`config.mk`:
```
export PLATFORM = ihp-sg13g2
export DESIGN_NAME = mem_model_burst_tx_flat
export DESIGN_NICKNAME = d
export VERILOG_FILES = /design/src/rtl/mem_model_burst_tx_if.sv /design/src/rtl/mem_model_burst_tx.sv /design/src/flat_wrapper.sv
export SDC_FILE = /design/constraint.sdc
export NUM_CORES = 1
export LEC_CHECK = 0
export CORE_MARGIN = 20
export CORE_UTILIZATION = 63
export CTS_CLUSTER_SIZE = 4
export DETAILED_ROUTE_END_ITERATION = 10
export DONT_BUFFER_PORTS = 1
export PLACE_DENSITY = 0.82
export SLEW_MARGIN = 10
export SYNTH_ARGS = -nofsm -noshare
export SYNTH_HDL_FRONTEND = slang
export SYNTH_SLANG_ARGS = --single-unit
```
`constraint.sdc`:
```
create_clock -name clk -period 1.6 [get_ports clk]
set_clock_uncertainty 0.1 [all_clocks]
set_input_delay 0.32 -clock clk [delete_from_list [all_inputs] [get_ports clk]]
set_output_delay 0.32 -clock clk [all_outputs]
set_load 0.05 [all_outputs]
```
`src/rtl/mem_model_burst_tx_if.sv`:
```
// ----------------------------------------------------------------------------
// mem_model_burst_tx_if
//   Signal bundle for the memory-model read-burst transmitter: command queue
//   side, model-memory read side, and the outgoing beat stream.
//
//   master : the transmitter (pops queue, drives memory reads, sources beats)
//   slave  : the environment (queue, memory, downstream sink, abort source)
//
//   abort      synchronous flush request of the current burst
//   q_empty    command queue empty
//   q_rdata    queue head {count, addr}
//   q_read     pop strobe
//   mem_rd     memory read strobe, mem_addr valid with it
//   mem_rdata  read data, valid the cycle after mem_rd
//   tx_valid / tx_data / tx_last / tx_ready   beat stream
//   busy       burst active, read in flight or buffer non-empty
//   err_zero   one-cycle pulse on a discarded zero-count command
// ----------------------------------------------------------------------------
interface mem_model_burst_tx_if #(
    parameter int ADDR_WIDTH  = 32,
    parameter int BURST_WIDTH = 12,
    parameter int DATA_WIDTH  = 32
);
    logic                              abort;
    logic                              q_empty;
    logic [ADDR_WIDTH+BURST_WIDTH-1:0] q_rdata;
    logic                              q_read;
    logic                              mem_rd;
    logic [ADDR_WIDTH-1:0]             mem_addr;
    logic [DATA_WIDTH-1:0]             mem_rdata;
    logic                              tx_valid;
    logic [DATA_WIDTH-1:0]             tx_data;
    logic                              tx_last;
    logic                              tx_ready;
    logic                              busy;
    logic                              err_zero;

    modport master (
        input  abort, q_empty, q_rdata, mem_rdata, tx_ready,
        output q_read, mem_rd, mem_addr, tx_valid, tx_data, tx_last, busy, err_zero
    );

    modport slave (
        output abort, q_empty, q_rdata, mem_rdata, tx_ready,
        input  q_read, mem_rd, mem_addr, tx_valid, tx_data, tx_last, busy, err_zero
    );
endinterface

```
`src/rtl/mem_model_burst_tx.sv`:
```
// ----------------------------------------------------------------------------
// mem_model_burst_tx
//   Read-burst transmitter for the memory model. Pops {count,addr} commands
//   from the command queue, issues one word read per beat to the model memory
//   and returns the read data on a valid/ready stream with a last-beat marker.
//   A 2-entry output buffer plus credit-based issue sustains one beat per
//   cycle while tx_ready stays high.
//
//   clk    rising-edge clock
//   reset  asynchronous, active-high
//   bus    mem_model_burst_tx_if.master (queue, memory and beat-stream signals)
// ----------------------------------------------------------------------------
module mem_model_burst_tx #(
    parameter int ADDR_WIDTH  = 32,
    parameter int BURST_WIDTH = 12,
    parameter int DATA_WIDTH  = 32
) (
    input  logic                 clk,
    input  logic                 reset,
    mem_model_burst_tx_if.master bus
);

    localparam logic [ADDR_WIDTH-1:0] ADDR_STEP = ADDR_WIDTH'(DATA_WIDTH / 8);

    typedef enum logic {
        IDLE,
        ISSUE
    } state_t;

    state_t                  state;
    state_t                  state_nxt;

    logic [ADDR_WIDTH-1:0]   cur_addr;
    logic [BURST_WIDTH-1:0]  remaining;
    logic                    err_zero_q;

    // read return tracking: one cycle behind mem_rd
    logic                    rd_vld_p1;
    logic                    rd_last_p1;

    // 2-entry output buffer
    logic [DATA_WIDTH-1:0]   buf_data [2];
    logic                    buf_last [2];
    logic                    buf_rd_ptr;
    logic                    buf_wr_ptr;
    logic [1:0]              buf_occ;

    logic [BURST_WIDTH-1:0]  q_count;
    logic [ADDR_WIDTH-1:0]   q_addr;
    logic                    q_pop;
    logic                    issue;
    logic                    tx_valid_int;
    logic                    pop;
    logic                    push;
    logic [2:0]              credit_sum;
    logic                    credit_ok;

    assign q_count      = bus.q_rdata[ADDR_WIDTH+BURST_WIDTH-1:ADDR_WIDTH];
    assign q_addr       = bus.q_rdata[ADDR_WIDTH-1:0];

    assign tx_valid_int = (buf_occ != 2'd0);
    assign pop          = tx_valid_int & bus.tx_ready;
    // returning data lands in the buffer unless abort discards it
    assign push         = rd_vld_p1 & ~bus.abort;

    // Slots committed after this cycle if no new read is issued. A pop can
    // only happen with buf_occ >= 1, so the subtraction never wraps.
    assign credit_sum   = 3'(buf_occ) + 3'(rd_vld_p1) - 3'(pop);
    assign credit_ok    = (credit_sum < 3'd2);

    always_ff @(posedge clk or posedge reset) begin
        if (reset) begin
            state <= IDLE;
        end else begin
            state <= state_nxt;
        end
    end

    always_comb begin
        state_nxt = state;
        q_pop     = 1'b0;
        issue     = 1'b0;
        case (state)
            IDLE: begin
                if (!bus.q_empty && !bus.abort) begin
                    q_pop = 1'b1;
                    if (q_count != '0) begin
                        state_nxt = ISSUE;
                    end
                end
            end
            ISSUE: begin
                if (bus.abort) begin
                    state_nxt = IDLE;
                end else if (credit_ok) begin
                    issue = 1'b1;
                    if (remaining == BURST_WIDTH'(1)) begin
                        state_nxt = IDLE;
                    end
                end
            end
            default: state_nxt = IDLE;
        endcase
    end

    // issue stage -> return stage
    always_ff @(posedge clk or posedge reset) begin
        if (reset) begin
            remaining  <= '0;
            err_zero_q <= 1'b0;
            rd_vld_p1  <= 1'b0;
            rd_last_p1 <= 1'b0;
            buf_rd_ptr <= 1'b0;
            buf_wr_ptr <= 1'b0;
            buf_occ    <= 2'd0;
        end else begin
            err_zero_q <= q_pop && (q_count == '0);
            rd_vld_p1  <= issue;
            rd_last_p1 <= issue && (remaining == BURST_WIDTH'(1));

            if (bus.abort) begin
                remaining <= '0;
            end else if (q_pop) begin
                remaining <= q_count;
            end else if (issue) begin
                remaining <= remaining - BURST_WIDTH'(1);
            end

            if (bus.abort) begin
                buf_rd_ptr <= 1'b0;
                buf_wr_ptr <= 1'b0;
                buf_occ    <= 2'd0;
            end else begin
                if (push) begin
                    buf_wr_ptr <= ~buf_wr_ptr;
                end
                if (pop) begin
                    buf_rd_ptr <= ~buf_rd_ptr;
                end
                buf_occ <= buf_occ + 2'(push) - 2'(pop);
            end
        end
    end

    // return stage -> buffer
    always_ff @(posedge clk) begin
        if (q_pop) begin
            cur_addr <= q_addr;
        end else if (issue) begin
            cur_addr <= cur_addr + ADDR_STEP;
        end
        if (push) begin
            buf_data[buf_wr_ptr] <= bus.mem_rdata;
            buf_last[buf_wr_ptr] <= rd_last_p1;
        end
    end

    // Data-carrying outputs are forced to zero when not qualified, so the
    // unreset storage never shows on the ports.
    assign bus.q_read   = q_pop;
    assign bus.mem_rd   = issue;
    assign bus.mem_addr = issue ? cur_addr : '0;
    assign bus.tx_valid = tx_valid_int;
    assign bus.tx_data  = tx_valid_int ? buf_data[buf_rd_ptr] : '0;
    assign bus.tx_last  = tx_valid_int & buf_last[buf_rd_ptr];
    assign bus.busy     = (state != IDLE) | rd_vld_p1 | tx_valid_int;
    assign bus.err_zero = err_zero_q;

endmodule

```
`src/flat_wrapper.sv`:
```
// flat-port wrapper written by rule: the top's interface ports become plain ports
module mem_model_burst_tx_flat 
#(
    parameter int ADDR_WIDTH  = 32,
    parameter int BURST_WIDTH = 12,
    parameter int DATA_WIDTH  = 32
)
  (clk, reset, bus_abort, bus_q_empty, bus_q_rdata, bus_mem_rdata, bus_tx_ready, bus_q_read, bus_mem_rd, bus_mem_addr, bus_tx_valid, bus_tx_data, bus_tx_last, bus_busy, bus_err_zero);
  mem_model_burst_tx_if #(.ADDR_WIDTH(ADDR_WIDTH), .BURST_WIDTH(BURST_WIDTH), .DATA_WIDTH(DATA_WIDTH)) bus_i ();
  input  logic clk;
  input  logic reset;
  input wire logic [$bits(bus_i.abort)-1:0] bus_abort;
  input wire logic [$bits(bus_i.q_empty)-1:0] bus_q_empty;
  input wire logic [$bits(bus_i.q_rdata)-1:0] bus_q_rdata;
  input wire logic [$bits(bus_i.mem_rdata)-1:0] bus_mem_rdata;
  input wire logic [$bits(bus_i.tx_ready)-1:0] bus_tx_ready;
  output wire logic [$bits(bus_i.q_read)-1:0] bus_q_read;
  output wire logic [$bits(bus_i.mem_rd)-1:0] bus_mem_rd;
  output wire logic [$bits(bus_i.mem_addr)-1:0] bus_mem_addr;
  output wire logic [$bits(bus_i.tx_valid)-1:0] bus_tx_valid;
  output wire logic [$bits(bus_i.tx_data)-1:0] bus_tx_data;
  output wire logic [$bits(bus_i.tx_last)-1:0] bus_tx_last;
  output wire logic [$bits(bus_i.busy)-1:0] bus_busy;
  output wire logic [$bits(bus_i.err_zero)-1:0] bus_err_zero;
  assign bus_i.abort = bus_abort;
  assign bus_i.q_empty = bus_q_empty;
  assign bus_i.q_rdata = bus_q_rdata;
  assign bus_i.mem_rdata = bus_mem_rdata;
  assign bus_i.tx_ready = bus_tx_ready;
  assign bus_q_read = bus_i.q_read;
  assign bus_mem_rd = bus_i.mem_rd;
  assign bus_mem_addr = bus_i.mem_addr;
  assign bus_tx_valid = bus_i.tx_valid;
  assign bus_tx_data = bus_i.tx_data;
  assign bus_tx_last = bus_i.tx_last;
  assign bus_busy = bus_i.busy;
  assign bus_err_zero = bus_i.err_zero;
  mem_model_burst_tx #(.ADDR_WIDTH(ADDR_WIDTH), .BURST_WIDTH(BURST_WIDTH), .DATA_WIDTH(DATA_WIDTH)) u_core (.clk(clk), .reset(reset), .bus(bus_i));
endmodule
```
# After elaboration in Yosys (flattened, before gate mapping)
# Memory sizes are Yosys's and may differ from the RTL's.
# Cells that the tools add are included.
dict set report word_totals {
  reg_bits 52
  ram_bits 66
  in_bits 81
  out_inout_bits 70
  n_memories 2
}
# name depth word_bits read_ports rd_clocked_by_memory_dff wr line_no
set memory_table {}
lappend memory_table {u_core.buf_data 2 32 1 0 1 mem_model_burst_tx.sv:42} ;# logic [DATA_WIDTH-1:0] buf_data [2];
lappend memory_table {u_core.buf_last 2 1 1 0 1 mem_model_burst_tx.sv:43} ;# logic buf_last [2];
dict set report op_classes {
  n_addsub 6
  n_lt_le_gt_ge 1
  eq_ne 1
  n_mux 25
  bitwise 9
  reduce_logical 12
}
# operator count
set ops {}
lappend ops {{$mux W32} 4}
lappend ops {{$mux W12} 3}
lappend ops {{$add A32 B3 Y32 const B} 1}
lappend ops {{$mux W1} 16}
lappend ops {{$eq A12 B1 Y1 const B} 1}
lappend ops {{$logic_not A12 Y1} 1}
lappend ops {{$reduce_bool A12 Y1} 1}
lappend ops {{$sub A12 B1 Y12 const B} 1}
lappend ops {{$reduce_bool A2 Y1} 4}
lappend ops {{$not A1 Y1} 4}
lappend ops {{$add A2 B1 Y3} 1}
lappend ops {{$and A1 B1 Y1} 3}
lappend ops {{$logic_and A1 B1 Y1} 3}
lappend ops {{$lt A3 B2 Y1 const B} 1}
lappend ops {{$reduce_bool A3 Y1} 1}
lappend ops {{$sub A3 B1 Y3} 1}
lappend ops {{$add A2 B1 Y2} 1}
lappend ops {{$logic_not A1 Y1} 2}
lappend ops {{$mux W2} 1}
lappend ops {{$or A1 B1 Y1} 2}
lappend ops {{$pmux W1 S2} 1}
lappend ops {{$sub A2 B1 Y2} 1}

# Longest topological paths before layout
dict set report depth {
  depth_word 10
  ltp_mapped 9
  ltp_nobuf 6
}

# Worst setup path before layout
# Ideal clock, no wire load.
dict set report synth_path {
  path_kind {register -> output}
  startpoint {reg u_core.rd_vld_p1}
  endpoint {out bus_mem_addr[19]}
  t_arrival_ps 1123
  required_ps 1180
  setup_slack_ps 57
  stages_incl_launch_ff 10
  path_buffers 4
  cell_sequence {dfrbpq_1 -> buf_8 -> o21ai_1 -> a21o_1 -> buf_8 -> nand2_1 -> buf_4 -> inv_4 -> buf_8 -> and2_1}
}
dict set report synth_via {
  elab_chain_len 7
}
# item line_no
set synth_rtl {}
lappend synth_rtl {{start, declared} mem_model_burst_tx.sv:38} ;# logic rd_vld_p1;
lappend synth_rtl {{start signal, assigned} mem_model_burst_tx.sv:118} ;# rd_vld_p1 <= issue;
lappend synth_rtl {{$add A2 B1 Y3} mem_model_burst_tx.sv:68} ;# assign credit_sum = 3'(buf_occ) + 3'(rd_vld_p1) - 3'(pop);
lappend synth_rtl {{$sub A3 B1 Y3} mem_model_burst_tx.sv:68}
lappend synth_rtl {{$lt A3 B2 Y1} mem_model_burst_tx.sv:69} ;# assign credit_ok = (credit_sum < 3'd2);
lappend synth_rtl {{$mux W1} mem_model_burst_tx.sv:95} ;# end else if (credit_ok) begin
lappend synth_rtl {{$mux W1} mem_model_burst_tx.sv:93} ;# if (bus.abort) begin
lappend synth_rtl {{$mux W1} mem_model_burst_tx.sv:83} ;# case (state)
lappend synth_rtl {{via bus_mem_rd} flat_wrapper.sv:18} ;# output wire logic [$bits(bus_i.mem_rd)-1:0] bus_mem_rd;
lappend synth_rtl {{$mux W32} mem_model_burst_tx.sv:162} ;# assign bus.mem_addr = issue ? cur_addr : '0;
lappend synth_rtl {{end, declared} flat_wrapper.sv:19} ;# output wire logic [$bits(bus_i.mem_addr)-1:0] bus_mem_addr;
# The timed path passes the listed nets, and every way through them passes these cells.

# Worst setup path after layout
dict set report layout_path {
  startpoint {reg u_core.buf_occ[1]}
  endpoint {out bus_mem_addr[17]}
}
dict set report layout_via {
  elab_chain_len 8
}
# item line_no
set layout_rtl {}
lappend layout_rtl {{start, declared} mem_model_burst_tx.sv:46} ;# logic [1:0] buf_occ;
lappend layout_rtl {{start signal, assigned} mem_model_burst_tx.sv:140} ;# buf_occ <= buf_occ + 2'(push) - 2'(pop);
lappend layout_rtl {{parallel branches: the longest is 2 deep, another holds $add A2 B1 Y3} -}
lappend layout_rtl {{$sub A3 B1 Y3 *} mem_model_burst_tx.sv:68}
lappend layout_rtl {{$lt A3 B2 Y1 *} mem_model_burst_tx.sv:69}
lappend layout_rtl {{$mux W1 *} mem_model_burst_tx.sv:95}
lappend layout_rtl {{$mux W1 *} mem_model_burst_tx.sv:93}
lappend layout_rtl {{$mux W1 *} mem_model_burst_tx.sv:83}
lappend layout_rtl {{$mux W32 *} mem_model_burst_tx.sv:162}
# Every way passes the cells marked *.

==> results.tsv <==
stage	metric	value	unit
critical_path	Setup crit end kind	output port	
timing	max_slew headroom	85.3	%
logic_synthesis	synth warn	1	
global_route	GRT Residual Overflow	0	
critical_path	critical path peak fanout	8	
global_route	GR Util All Layers	14.7	%
logic_synthesis	Synth area leaders	dfrbpq_1, mux2_1, nand2_1	
logic_synthesis	Yosys reg bits	118	
critical_path	WP data arrival	1.47	ns
placement	Placed Instances	870	
run_status	violated checks	max-fanout violations, negative setup slack	
logic_synthesis	Yosys cell types	38	
logic_synthesis	post-synth top area share	48.4	%
logic_synthesis	xor-xnor portion of the synthesized cell area	2.68	%
logic_synthesis	Yosys top cell by area	dfrbpq_1	
global_route	largest net degree at the start of global routing	17	
critical_path	R2R depth	10	
route	final WL	42000	um
timing	max-fanout violation count	1	
timing	Max Freq	529	MHz
route	residual DRC count	0	
critical_path	Worst Path Required	1.18	ns
floorplanning	Ports	151	
critical_path	CP bufs+invs	3	
hold_path	WHS Path Cells	3	
critical_path	Top cell by count, worst path	buf_8	
clock_tree	clock slew at reported path FFs	0.04	ns
logic_synthesis	Cells after Synth	687	
floorplanning	Core Region	18200	sq um
pwr	Static Leak	0.281	uW
timing	Final Hold Viols	0	
placement	HPWL after DPL	19600	um
clock_tree	CTS tree	built	
finish	ANT cells	0	
global_route	first-pass GRT wire length	51900	um
logic_synthesis	sequential share of the synthesized area	48.4	%
critical_path	worst r2r dst	u_core.remaining[5]$_DFFE_PP0P_	
finish	share of cells above drive strength 1	23.1	%
clock_tree	H-tree depth	5	
logic_synthesis	mapped cell area	11900	sq um
pwr	VDD IR max	7760	uV
logic_synthesis	largest family of logic cells by synthesized area	simple AND/OR/NAND/NOR gates	
timing	fin crit share	118	%
floorplanning	Die Wd	178	um
clock_tree	Clk Latency, worst-skew pair	0.43	ns
job	max cap viols	0	
global_route	initial antenna violation count	0	
critical_path	delay-heaviest family, CP	buffers and inverters	
finish	# fillers	319	
pwr	pwr dens	589	nW/um^2
logic_synthesis	Compound-Gate Fraction of Synth Area	6.32	%
clock_tree	CTS sink cnt	118	
critical_path	CP Launch Type	register	
route	Vias	7543	
critical_path	critical path capture point	bus_mem_addr[17]	
critical_path	critical-path cell list	o21ai_1 > a21o_1 > nand2_2 > inv_4 > buf_8 > and2_1 > buf_8	
finish	final-stage net count	1106	
floorplanning	# Taps	0	
critical_path	CP max stage delay	0.26	ns
placement	PortBufs	0	
finish	final non-filler cell total	1033	
critical_path	r2r setup slk	-0.10	ns
critical_path	slowest CP cell	dfrbpq_1	
hold_path	Hold Crit Class	input pin to register	
run_status	outcome	finished, violations left	
logic_synthesis	Main synth FF type	dfrbpq_1	
timing	min Tclk post-route	1.89	ns
floorplanning	initial core utilization	65.7	%
route	routed wire length per instance	40.6	um
route	router iterations before antenna repair	5	
clock_tree	CTS Root Cell	buf_4	
logic_synthesis	Avg Cell Area, Syn	17.4	sq um
route	initial DRC count	859	
floorplanning	Die Y	178	um
timing	pins over their slew limit	0	
timing	Final setup viols	84	
floorplanning	Die ar.	31600	sq um
critical_path	crit path from	u_core.buf_occ[1]$_DFF_PP0_	
critical_path	RR Startpoint	u_core.buf_occ[1]$_DFF_PP0_	
hold_path	Hold Path Origin	bus_abort	
logic_synthesis	mux cell area share after synthesis	11.1	%
critical_path	Crit Path Class	register to output port	
logic_synthesis	post-synthesis simple-gate area fraction	24.0	%
timing	Worst Max-Slew Pin Slew	0.368	ns
clock_tree	Clock Tree Buf Depth	3	
finish	Synth-to-Final Area Change	44.2	%
route	remaining antenna violation count after routing	0	
route	DR vias/cell	7.30	
floorplanning	# rows	35	
clock_tree	CTS Buf Count	49	
global_route	vias in the first global route	6700	
placement	gp weighted congestion	0.549	
timing	Setup WS post-layout	-0.290	ns
timing	setup TNS	-10.53	ns
timing	unrepaired setup endpoints after global routing	true	
critical_path	critical path depth	7	
## final cells by class
| cell class | instances | area, sq um | share of cell area (%) |
|---|---|---|---|
| clock inverters | 10 | 54.4 | 0.316 |
| multi-input cells | 485 | 5620 | 32.7 |
| inverters | 19 | 118 | 0.685 |
| repair buffers | 254 | 4060 | 23.6 |
| flip-flops and latches | 118 | 5790 | 33.6 |
| tie cells | 98 | 711 | 4.13 |
| clock buffers | 49 | 856 | 4.98 |
## power breakdown
part	switching [uW]	internal, uW
Combinational	1150	991
Clock	1110	1510
Sequential	457	4910
Total	2720	7410
## cell usage after synthesis, drive strengths merged, types with 20 or more instances
cell type	instances
dfrbpq	118
nand2	83
mux2	73
buf	64
nand2b	43
a21oi	41
nand3	36
and2	35
o21ai	27
nor4	22
nor2	21
nand4	20
xnor2	20
## worst min-delay path, stage by stage
cell     delay (ns)
nor2_1         0.08
nand2_1        0.07
o21ai_1        0.06
## routing by layer
layer | share of wire, % | wire length, um | track usage, %
Metal5 | 0.45 | 190 | 0
Metal4 | 16 | 6540 | 1.06
Metal3 | 38 | 15900 | 19.9
Metal2 | 46 | 19300 | 40.5
## sequential cells by signal, summed over array words and instances (netlist names)
signal and flops:
u_core.buf_data 64, u_core.state 1, u_core.buf_occ 2, u_core.buf_rd_ptr 1, u_core.remaining 12, u_core.buf_wr_ptr 1
u_core.rd_last_p1 1, u_core.cur_addr 32, u_core.buf_last 2, u_core.bus.err_zero 1, u_core.rd_vld_p1 1
## cells in the final DEF (no fill, tap or decap), types with 5 or more instances in the layout
cell type      instances
dlygate4sd3_1         78
nor3_1                13
nand2_1               76
nand4_1               20
buf_8                 94
buf_4                 39
and2_1                28
a21oi_1                6
nor2_1                17
and2_2                 7
nor2b_1                6
buf_2                 20
nand3b_1               5
inv_1                 25
xnor2_1               20
and3_1                 9
buf_1                 68
dfrbpq_1             114
nor4_1                12
a21oi_2               35
mux2_1                70
nand3_1               36
o21ai_1               27
nor4_2                10
or4_1                  7
a22oi_1                7
nand2b_1              39
nand2_2                7
tiehi                 98
## through the flow
stage	setup WS (ns)	hold slack [ns]	util [%]	power [uW]	cell area, sq um
2_1_floorplan	0.0575	0.180	-	6380	12600
3_3_place_gp	0.155	0.201	75.4	6690	13700
3_5_place_dp	0.0850	0.206	75.4	6790	13700
4_1_cts	-0.161	0.00308	92.9	9520	16900
5_1_grt	-0.350	0.0202	94.7	10400	17200
6_report	-0.290	0.0340	94.7	10100	17200
## cell families after synthesis
kind of cell           count (synthesis)
AND/OR/NAND/NOR                      311
XOR/XNOR                              22
flip-flops                           118
buffers and inverters                 83
multiplexers                          73
AO/OA/AOI/OAI                         79
other                                  1
## what timing repair did
item / in CTS / in global routing
endpoints found under the hold margin: 112 / 0
endpoints found under the setup margin: 69 / 119
pin swaps: 14 / 12
hold buffers: 78 / 0
setup buffers: 14 / 16
gates resized for setup: 145 / 41
## worst min path at each step
stage	endpoint	slack, ns
after global routing	u_core.remaining[6]$_DFFE_PP0P_	0.02
after global placement	u_core.remaining[11]$_DFFE_PP0P_	0.20
final	u_core.remaining[6]$_DFFE_PP0P_	0.03
after CTS	u_core.remaining[6]$_DFFE_PP0P_	0.003
after detailed placement	u_core.buf_last[0]$_DFFE_PP_	0.21
after floorplan	u_core.remaining[6]$_DFFE_PP0P_	0.18
No activity file was read; power rests on OpenSTA's default activity.
